### config.mk
export PLATFORM = asap7
export DESIGN_NAME = frame_update_scheduler
export DESIGN_NICKNAME = d
export VERILOG_FILES = /design/src/rtl/pika_pkg.sv /design/src/rtl/vsync_tick_gen.sv /design/src/rtl/frame_update_scheduler.sv
export SDC_FILE = /design/constraint.sdc
export NUM_CORES = 1
export LEC_CHECK = 0
export BUFFER_PORTS_ARGS = -buffer_cell BUFx4_ASAP7_75t_R
export CAP_MARGIN = 40
export CORE_ASPECT_RATIO = 0.7
export CORE_MARGIN = 0.75
export CORE_UTILIZATION = 25
export CORNER = WC
export CTS_CLUSTER_DIAMETER = 8
export DETAILED_ROUTE_END_ITERATION = 12
export PLACE_DENSITY = 0.55
export SYNTH_ARGS = -nofsm -noshare
export SYNTH_HDL_FRONTEND = slang
export SYNTH_SLANG_ARGS = --single-unit
### constraint.sdc
# times in ps, capacitances in fF
create_clock -name clk -period 510 [get_ports clk]
set_input_delay 51 -clock clk [delete_from_list [all_inputs] [get_ports clk]]
set_output_delay 51 -clock clk [all_outputs]
set_load 5 [all_outputs]
### src/rtl/pika_pkg.sv
// Shared scheduler types and constants for the frame update scheduler.
// Optional agent masking is enabled by defining AGENT_MASK_EN.
package pika_pkg;

  typedef enum logic [1:0] {
    S_IDLE  = 2'd0,
    S_ISSUE = 2'd1,
    S_WAIT  = 2'd2,
    S_NEXT  = 2'd3
  } sched_state_t;

  localparam int AGENT_PLAYER = 0;
  localparam int AGENT_NPC    = 1;
  localparam int AGENT_BALL   = 2;

  localparam int DEF_TIMEOUT_CYC = 4096;

endpackage

### src/rtl/vsync_tick_gen.sv
// VSYNC synchroniser, falling-edge detect and frame divider.
// Produces a one-cycle launch_tick every FRAME_DIV frames while run=1.
module vsync_tick_gen #(
  parameter int FRAME_DIV = 1
) (
  input  logic clk,
  input  logic reset_n,
  input  logic vsync,
  input  logic run,
  output logic launch_tick
);

  logic       s1;
  logic       s2;
  logic       s2_prev;
  logic       tick;
  logic [7:0] div;
  logic       div_hit;

  assign tick    = s2_prev & ~s2;
  assign div_hit = (div == 8'(FRAME_DIV - 1));

  assign launch_tick = tick & run & div_hit;

  always_ff @(posedge clk) begin
    if (!reset_n) begin
      s1      <= 1'b1;
      s2      <= 1'b1;
      s2_prev <= 1'b1;
      div     <= '0;
    end else begin
      s1      <= vsync;
      s2      <= s1;
      s2_prev <= s2;
      if (!run) begin
        div <= '0;
      end else if (tick) begin
        div <= div_hit ? '0 : div + 8'd1;
      end
    end
  end

endmodule

### src/rtl/frame_update_scheduler.sv
// Frame-locked sequencer issuing start pulses to agents in index order.
// Define AGENT_MASK_EN to add agent_en and skip disabled agents.
module frame_update_scheduler
  import pika_pkg::*;
#(
  parameter int N_AGENT     = 3,
  parameter int TIMEOUT_CYC = DEF_TIMEOUT_CYC,
  parameter int FRAME_DIV   = 1
) (
  input  logic               clk,
  input  logic               reset_n,
  input  logic               vsync,
  input  logic               run,
`ifdef AGENT_MASK_EN
  input  logic [N_AGENT-1:0] agent_en,
`endif
  input  logic [N_AGENT-1:0] done_i,
  output logic [N_AGENT-1:0] start_o,
  output logic               busy,
  output logic [15:0]        frame_cnt,
  output logic [7:0]         overrun,
  output logic               timeout_flag
);

  localparam int IW = (N_AGENT > 1) ? $clog2(N_AGENT) : 1;
  localparam int TW = (TIMEOUT_CYC > 1) ? $clog2(TIMEOUT_CYC) : 1;

  sched_state_t  state;
  logic [IW-1:0] idx;
  logic [TW-1:0] wait_cnt;
  logic          launch_tick;
  logic          last_agent;

  vsync_tick_gen #(
    .FRAME_DIV(FRAME_DIV)
  ) u_tick (
    .clk        (clk),
    .reset_n    (reset_n),
    .vsync      (vsync),
    .run        (run),
    .launch_tick(launch_tick)
  );

  always_comb begin
    start_o = '0;
    if (state == S_ISSUE) start_o[idx] = 1'b1;
  end

  assign busy       = (state != S_IDLE);
  assign last_agent = (idx == IW'(N_AGENT - 1));

`ifdef AGENT_MASK_EN
  // {found, index} of the lowest enabled agent at or above from
  function automatic logic [IW:0] pick(
    input logic [N_AGENT-1:0] en,
    input int                 from
  );
    logic          found;
    logic [IW-1:0] r;
    found = 1'b0;
    r     = '0;
    for (int i = N_AGENT - 1; i >= 0; i--) begin
      if (i >= from && en[i]) begin
        found = 1'b1;
        r     = IW'(i);
      end
    end
    return {found, r};
  endfunction

  logic [IW:0] first_en;
  logic [IW:0] next_en;

  assign first_en = pick(agent_en, 0);
  assign next_en  = pick(agent_en, int'(idx) + 1);
`endif

  always_ff @(posedge clk) begin
    if (!reset_n) begin
      state        <= S_IDLE;
      idx          <= '0;
      wait_cnt     <= '0;
      frame_cnt    <= '0;
      overrun      <= '0;
      timeout_flag <= 1'b0;
    end else if (!run) begin
      state <= S_IDLE;
      idx   <= '0;
    end else begin
      if (launch_tick && busy && overrun != 8'hFF)
        overrun <= overrun + 8'd1;
      unique case (state)
        S_IDLE: begin
          if (launch_tick) begin
`ifdef AGENT_MASK_EN
            if (first_en[IW]) begin
              idx   <= first_en[IW-1:0];
              state <= S_ISSUE;
            end else begin
              frame_cnt <= frame_cnt + 16'd1;
            end
`else
            idx   <= '0;
            state <= S_ISSUE;
`endif
          end
        end
        S_ISSUE: begin
          wait_cnt <= '0;
          state    <= S_WAIT;
        end
        S_WAIT: begin
          if (done_i[idx]) begin
            state <= S_NEXT;
          end else if (wait_cnt == TW'(TIMEOUT_CYC - 1)) begin
            timeout_flag <= 1'b1;
            state        <= S_NEXT;
          end else begin
            wait_cnt <= wait_cnt + TW'(1);
          end
        end
        S_NEXT: begin
`ifdef AGENT_MASK_EN
          if (next_en[IW]) begin
            idx   <= next_en[IW-1:0];
            state <= S_ISSUE;
          end else begin
            frame_cnt <= frame_cnt + 16'd1;
            idx       <= '0;
            state     <= S_IDLE;
          end
`else
          if (last_agent) begin
            frame_cnt <= frame_cnt + 16'd1;
            idx       <= '0;
            state     <= S_IDLE;
          end else begin
            idx   <= idx + IW'(1);
            state <= S_ISSUE;
          end
`endif
        end
        default: state <= S_IDLE;
      endcase
    end
  end

`ifdef AGENT_MASK_EN
  logic unused_last;
  assign unused_last = last_agent;
`endif

endmodule

==> flow_summary.ini, run 1 <==
[cells_and_area]
diodes = 0
layout_common_cells = 52 x DFFHQNx1, 44 x INVx1, 40 x BUFx4
design_area_sq_um = 44.83
area_growth_pct = 19.05
final_common_cell = DFFHQNx1
fin_util_pct = 30.67
finalNonFillerCells = 419
layout.nets = 351
drive_gt1_share_pct = 34.78

[synthesis]
synth_warnings = 1
synthAdderAreaFrac_pct = 0
syn_avg_cell_area_sq_um = 0.1264
syn_area_sq_um = 37.66
synth_cell_type_count = 32
synth_top_area_share_pct = 40.26
ys_top_cells_by_area = DFFHQNx1 40%, AND3x1 7.4%, INVx1 5.1%
synth-xor-area-share_pct = 4.297
yosys.area_share.simple_pct = 31.75
synth_seq_cells = 52
syn_inst = 298
syn_nets = 305
synth-compound-area-share_pct = 14.98
synth_comb_area_leader = simple AND/OR/NAND/NOR gates
synth_top_area_cell = DFFHQNx1
synth-seq-area-share_pct = 40.26
synthFlopType = DFFHQNx1
synthArstFlopShare_pct = 0

[die]
initial_core_util_pct = 25.76
die_area_sq_um = 190.3
rows = 37
die_y_um = 11.77
io_pins = 36
core-area_sq_um = 146.2
die_w_um = 16.17

[clocking]
cts_setup_buffers = 0
cts-htree-levels = 2
cts_tree = built
clk_pin_slew_worst_paths_ps = 45
clk_latency_ps = 88
postCtsHoldBufs = 1
cts_buffers = 5
cts_max_path_buffers = 2
cts_root_buffer = BUFx4
numClockSinks = 52
post_cts_resize_count = 0

[hold_path]
min_path_type = in2reg
hold_path.startpoint = vsync

[grt]
overflow = 0
grt_pass1_vias = 2398
grt_max_degree = 40
grt_use_total_pct = 4.498
grt_pass1_wl_um = 1116

[timing]
slew_violations = 0
finalWorstSetupSlack_ps = 20.16
max_slew_margin_pct = 60.53
final-setup-viol-count = 0
clock.fmax_mhz = 2042
whs_ps = 6.534
skew_ps = 5.749
worst_pin_slew_ps = 126.3
rsz0062_at_grt = false
hold_viol = 0
setup-tns-final_ps = 0
fin_crit_sh_pct = 96.05
post-route-min-period_ps = 489.8

[routing]
wirelength_um = 668
via_per_inst = 6.208
vias = 2601
drt-initial-drc-count = 52
first_pass_iters = 2
routedWlPerCell_um = 1.594
post-route-drc-count = 0
ant_nets = 0

[power_and_ir_drop]
irDropWorstVdd_mv = 1.463
p_leak_nw = 672.2
finalPower_mw = 0.1790
power_density_nw_per_um2 = 3993

[worst_setup_path]
critPathKind = reg2reg
critical_path.top_delay_family = compound AO/OA/AOI/OAI gates
cpMostUsedCell = OA211x2
crit_buf_inv = 1
path_max_fanout = 13
critPathLaunchType = flip-flop
cpPeakStageDelay_ps = 113
crit_start = idx[1]$_SDFFE_PN0P_
cpMaxStageDelayCell = DFFHQNx1
worstSetupEndpointType = flip-flop
crit_path_cell_trace = INVx1, OR3x1, OA211x2, AO32x2, NAND2x1, OA211x2
cp.required_ps = 576
rr_startpoint = idx[1]$_SDFFE_PN0P_
worstPathArrival_ps = 556

[placement]
place_area_sq_um = 43.27
dp_cells = 410
gp_congestion = 0.5318
dp_slack_ps = 28.12
hpwl_um = 496.8
port_buffers = 35

[job]
drv_cap = 0

[outcome]
status = completed
-- flip-flops by register name, summed over array words and instances (netlist names) --
signal / flops
state: 2
frame_cnt: 16
wait_cnt: 12
overrun: 8
u_tick.s1: 1
u_tick.div: 8
timeout_flag: 1
u_tick.s2_prev: 1
idx: 2
u_tick.s2: 1
-- where the power goes --
part,switching [mW],leakage [nW],internal [mW]
Combinational,0.00327,510,0.00202
Sequential,0.000222,133,0.0944
Clock,0.0327,29.8,0.0457
-- Yosys cell counts (5+ instances only) --
| cell type | instances |
|---|---|
| OR4x1 | 9 |
| XNOR2x2 | 5 |
| NOR2x1 | 9 |
| BUFx2 | 9 |
| OR3x1 | 14 |
| AOI21x1 | 11 |
| OR5x1 | 7 |
| AND2x2 | 16 |
| INVx1 | 44 |
| NAND2x1 | 22 |
| OR2x2 | 10 |
| AND3x1 | 32 |
| OAI21x1 | 13 |
| OA21x2 | 12 |
| OA211x2 | 7 |
| DFFHQNx1 | 52 |
-- per-layer routing --
metal	GRT usage [%]	wire length (um)	vias to the layer above
M7	0	0	-
M6	0	0	0
M5	1.262	17	0
M4	2.146	48	24
M3	6.928	260	97
M2	11.91	342	1394
M1	-	-	1086
-- area by class of cell --
cell class                 count  area [sq um]
fill                         670         101.4
multi-input combinational    188         19.22
sequential                    52         15.16
timing repair buffer          53         4.884
tap                           74         2.158
inverter                      44         1.925
clock buffer                   7         1.385
clock inverter                 1        0.1021
-- worst paths after layout --
path                                            endpoint  depth (start not counted)  slack [ps]
worst max register to register  wait_cnt[7]$_SDFFE_PN0P_                          6          20
worst min register to register      u_tick.s2$_SDFF_PN1_                          1          69
worst max-delay path            wait_cnt[7]$_SDFFE_PN0P_                          6          20
worst min-delay path                u_tick.s1$_SDFF_PN1_                          2           7
-- worst register-to-register path, stage by stage (launching register included) --
cell and delay (ps):
DFFHQNx1 113, INVx1 50, OR3x1 57, OA211x2 66, AO32x2 101, NAND2x1 39
OA211x2 43
-- cells by family (layout without fill, tap and decap cells) --
group | after synthesis | count (layout)
XOR/XNOR | 10 | 10
flip-flops | 52 | 52
buffers and inverters | 58 | 105
AO/OA/AOI/OAI | 50 | 50
AND/OR/NAND/NOR | 128 | 128
Note: power is estimated with default switching activity, not from simulation.
==> run 2: changes to the inputs <==
- GPL_TIMING_DRIVEN: unset -> 0
==> flow_summary.ini, run 2 (same netlist as run 1, synthesis figures left out) <==
[cells_and_area]
n_fill_cell = 687
layout_common_cells = 52 x DFFHQNx1, 43 x INVx1, 40 x BUFx4
layout.nets = 362
drive_gt1_share_pct = 37.08
finalNonFillerCells = 430
reg.largest.list = frame_cnt x16, wait_cnt x12
diodes = 0
area_growth_pct = 20.87
largest_register = frame_cnt
multi_input_area_sq_um = 19.22
largest_reg_flops = 16
seq_area_sq_um = 15.16
final_common_cell = DFFHQNx1
design_area_sq_um = 45.52

[die]
io_pins = 36
rows = 37
initial_core_util_pct = 25.76
die_y_um = 11.77
die_area_sq_um = 190.3
core-area_sq_um = 146.2
die_w_um = 16.17

[worst_setup_path]
rr_startpoint = wait_cnt[1]$_SDFFE_PN0P_
cpMaxStageDelayCell = DFFHQNx1
cpPeakStageDelay_ps = 92
critPathKind = reg2reg
worstSetupEndpointType = flip-flop
path_max_fanout = 10
critPathLaunchType = flip-flop
worstPathArrival_ps = 569
crit_buf_inv = 2
critical_path.top_delay_family = simple AND/OR/NAND/NOR gates
cp.required_ps = 580
crit_path_cell_trace = OR3x2, OR5x1, OR2x2, AO32x2, BUFx12f, NAND2x2, OA211x2, BUFx6f
crit_start = wait_cnt[1]$_SDFFE_PN0P_

[grt]
overflow = 0
grt_use_total_pct = 4.843
grt_pass1_vias = 2559
grt_pass1_wl_um = 1186
grt_max_degree = 17

[clocking]
cts_tree = built
clk_pin_slew_worst_paths_ps = 45
cts_root_buffer = BUFx4
numClockSinks = 52
cts-htree-levels = 2
cts_buffers = 5
postCtsHoldBufs = 0
clk_latency_ps = 86
cts_max_path_buffers = 2

[placement]
gp_congestion = 0.5249
dp_slack_ps = -40.26
hpwl_um = 539.5
port_buffers = 35
place_area_sq_um = 43.39
dp_cells = 407

[hold_path]
min_path_type = in2reg
hold_path.startpoint = run

[routing]
wirelength_um = 736
drt-initial-drc-count = 69
first_pass_iters = 3
routedWlPerCell_um = 1.712
vias = 2737
post-route-drc-count = 0
ant_nets = 0
via_per_inst = 6.365

[job]
drv_cap = 0

[timing]
post-route-min-period_ps = 498.9
clock.fmax_mhz = 2004
finalWorstSetupSlack_ps = 11.05
rsz0062_at_grt = false
final-setup-viol-count = 0
max_slew_margin_pct = 69.71
hold_viol = 0
skew_ps = 5.686
slew_violations = 0
whs_ps = 2.719
worst_pin_slew_ps = 96.93
fin_crit_sh_pct = 97.83

[power_and_ir_drop]
p_leak_nw = 698.6
power_density_nw_per_um2 = 3537
irDropWorstVdd_mv = 1.074

[outcome]
status = completed
[run 2: cell types whose count changed in the layout (fill, tap and decap cells not counted), sizes merged]
cell | before | now
BUF | 60 | 71
[run 2: per-stage QoR]
stage,setup TNS [ps],total power [mW],utilization [%]
2_1_floorplan,-12.19,0.1032,-
3_3_place_gp,-156.6,0.1055,29.68
3_5_place_dp,-165.8,0.1055,29.68
4_1_cts,0,0.1619,30.84
5_1_grt,0,0.1649,31.14
6_report,0,0.1610,31.14
[run 2: area by class of cell]
cell class,instances,share of cell area [%]
Sequential cell,52,33.31
Timing Repair Buffer,50,10.25
Multi-Input combinational cell,188,42.22
Tap cell,74,4.741
Clock inverter,1,0.2242
Buffer,14,2.979
Clock buffer,7,2.018
Inverter,44,4.260
[run 2: worst paths after layout]
check | endpoint | slack (ps) | cells after the start
min | wait_cnt[11]$_SDFFE_PN0P_ | 3 | 2
max | wait_cnt[10]$_SDFFE_PN0P_ | 11 | 8
max reg2reg | wait_cnt[10]$_SDFFE_PN0P_ | 11 | 8
min reg2reg | u_tick.s2$_SDFF_PN1_ | 70 | 1
[run 2: metal layers]
layer,vias to the layer above,track usage [%],routed length [um]
M1,1109,-,-
M2,1506,12.46,359
M3,96,8.277,310
M4,26,2.043,52
M5,0,0.9960,14
M6,0,0,0
M7,-,0,0
[run 2: worst reg2reg max path, stage delays in order (launching register included)]
cell,delay (ps)
DFFHQNx1,92
OR3x2,66
OR5x1,83
OR2x2,47
AO32x2,72
BUFx12f,41
NAND2x2,19
OA211x2,41
BUFx6f,23
[run 2: where the power goes]
| group | internal, mW | switching (mW) | total [mW] |
|---|---|---|---|
| Combinational | 0.00242 | 0.00355 | 0.00652 |
| Sequential | 0.0944 | 0.000214 | 0.0948 |
| Clock | 0.0279 | 0.0318 | 0.0597 |
| Total | 0.125 | 0.0356 | 0.161 |
[run 2: what timing repair did]
action / in CTS / in global routing
gates resized for setup: 1 / 0
setup buffers: 9 / 6
pin swaps: 4 / 2
setup endpoints to repair: 14 / 1
==> run 3: changes to the inputs <==
- CORE_UTILIZATION: 25 -> 40
- PLACE_DENSITY: 0.55 -> 0.73
- SETUP_SLACK_MARGIN: unset -> 15.0
- SLEW_MARGIN: unset -> 5
==> flow_summary.ini, run 3 (same netlist as run 1, synthesis figures left out) <==
[timing]
fin_crit_sh_pct = 96.13
clock.fmax_mhz = 2040
hold_viol = 0
final-setup-viol-count = 0
post-route-min-period_ps = 490.3
skew_ps = 5.473
max_slew_margin_pct = 72.65
slew_violations = 0
rsz0062_at_grt = true
setup-tns-final_ps = 0
worst_pin_slew_ps = 87.51

[routing]
wl_m2_um = 309
post-route-drc-count = 0
wirelength_um = 681
ant_nets = 0
drt-initial-drc-count = 73
via_per_inst = 6.486
wl_m4_um = 48
vias = 2763
wl_m3_um = 304
first_pass_iters = 4
routedWlPerCell_um = 1.599

[die]
rows = 29
core-area_sq_um = 90.48
die_area_sq_um = 126.0
die_y_um = 9.618
die_w_um = 13.10
io_pins = 36
initial_core_util_pct = 41.62

[grt]
overflow = 0
grt_pass1_vias = 2371
grt_pass1_wl_um = 1066
grt_use_total_pct = 6.743
grt_max_degree = 16

[clocking]
clk_latency_ps = 85
numClockSinks = 52
cts_max_path_buffers = 2
clk_pin_slew_worst_paths_ps = 42
cts_root_buffer = BUFx4
cts-htree-levels = 2
cts_buffers = 5
cts_tree = built

[power_and_ir_drop]
p_leak_nw = 711.6
irDropWorstVdd_mv = 1.268
finalPower_mw = 0.1510
power_density_nw_per_um2 = 3300

[placement]
hpwl_um = 478.8
gp_congestion = 0.5822
port_buffers = 35

[worst_setup_path]
worstSetupEndpointType = flip-flop
crit_path_cell_trace = OR3x1, OR5x1, OR2x2, AO32x2, BUFx12f, NAND2x2, OA211x2, BUFx6f
cpMaxStageDelayCell = DFFHQNx1
cpPeakStageDelay_ps = 109
cp.required_ps = 583
worstPathArrival_ps = 563
critPathLaunchType = flip-flop
critPathKind = reg2reg
path_max_fanout = 10

[hold_path]
min_path_type = in2reg

[cells_and_area]
fin_util_pct = 50.55
layout_common_cells = 52 x DFFHQNx1, 44 x INVx1, 40 x BUFx4
reg.largest.list = frame_cnt x16, wait_cnt x12
area_growth_pct = 21.45
largest_register = frame_cnt
drive_gt1_share_pct = 38.86
layout.nets = 374
diodes = 0
largest_reg_flops = 16
final_common_cell = DFFHQNx1

[job]
drv_cap = 0

[outcome]
status = completed
run 3: cell type report:
type	count	area [sq um]
Buffer	14	1.385
Clock buffer	7	0.7436
Clock inverter	1	0.07290
Fill cell	463	44.75
Inverter	44	1.925
Multi-Input combinational cell	188	19.22
Sequential cell	52	15.16
Tap cell	58	1.691
Timing Repair Buffer	62	5.540
run 3: worst paths after layout:
check | endpoint | slack, ps | startpoint | cells past startpoint
worst max register to register | wait_cnt[10]$_SDFFE_PN0P_ | 20 | wait_cnt[8]$_SDFFE_PN0P_ | 8
worst min register to register | u_tick.s2$_SDFF_PN1_ | 68 | u_tick.s1$_SDFF_PN1_ | 1
worst min-delay path | u_tick.s1$_SDFF_PN1_ | 8 | vsync | 2
worst max-delay path | wait_cnt[10]$_SDFFE_PN0P_ | 20 | wait_cnt[8]$_SDFFE_PN0P_ | 8
run 3: timing repair:
item | 4_1_cts | 5_1_grt
endpoints found under the setup margin | 16 | 6
gates resized for setup | 0 | 1
pin swaps | 4 | 7
setup buffers | 11 | 15
hold buffers | 0 | 1
endpoints found under the hold margin | 0 | 1
run 3: through the flow:
| stage | hold WS [ps] | cells | setup WS [ps] | instance area (sq um) |
|---|---|---|---|---|
| finish | 7.965 | 426 | 19.74 | 45.74 |
| CTS | 0.7778 | 410 | 13.02 | 44.54 |
| floorplan | 54.57 | 298 | -12.05 | 37.66 |
| detailed placement | 67.98 | 391 | -33.28 | 42.92 |
| global route | 2.676 | 426 | 11.17 | 45.74 |
| global placement | 68.13 | 391 | -33.92 | 42.92 |
run 3: worst max-delay path: cells and delay by family (launching register included):
kind,cells,cell delay [ps]
AOI/OAI and AO/OA,2,113
buffers and inverters,2,63
DFF,1,109
and+or+nand+nor,4,192
run 3: power by group:
group | switching, mW | internal, mW
Combinational | 0.00349 | 0.00253
Clock | 0.0294 | 0.0201
Sequential | 0.000207 | 0.0945
Total | 0.0331 | 0.117
run 3: per-layer routing:
layer	global-route usage [%]	part of all wire, %	up-vias
M4	2.476	7.0	30
M2	17.05	45	1461
M3	11.37	45	140
M5	2.246	2.6	0
M7	0	0	-
M6	0	0	0
M1	-	-	1132
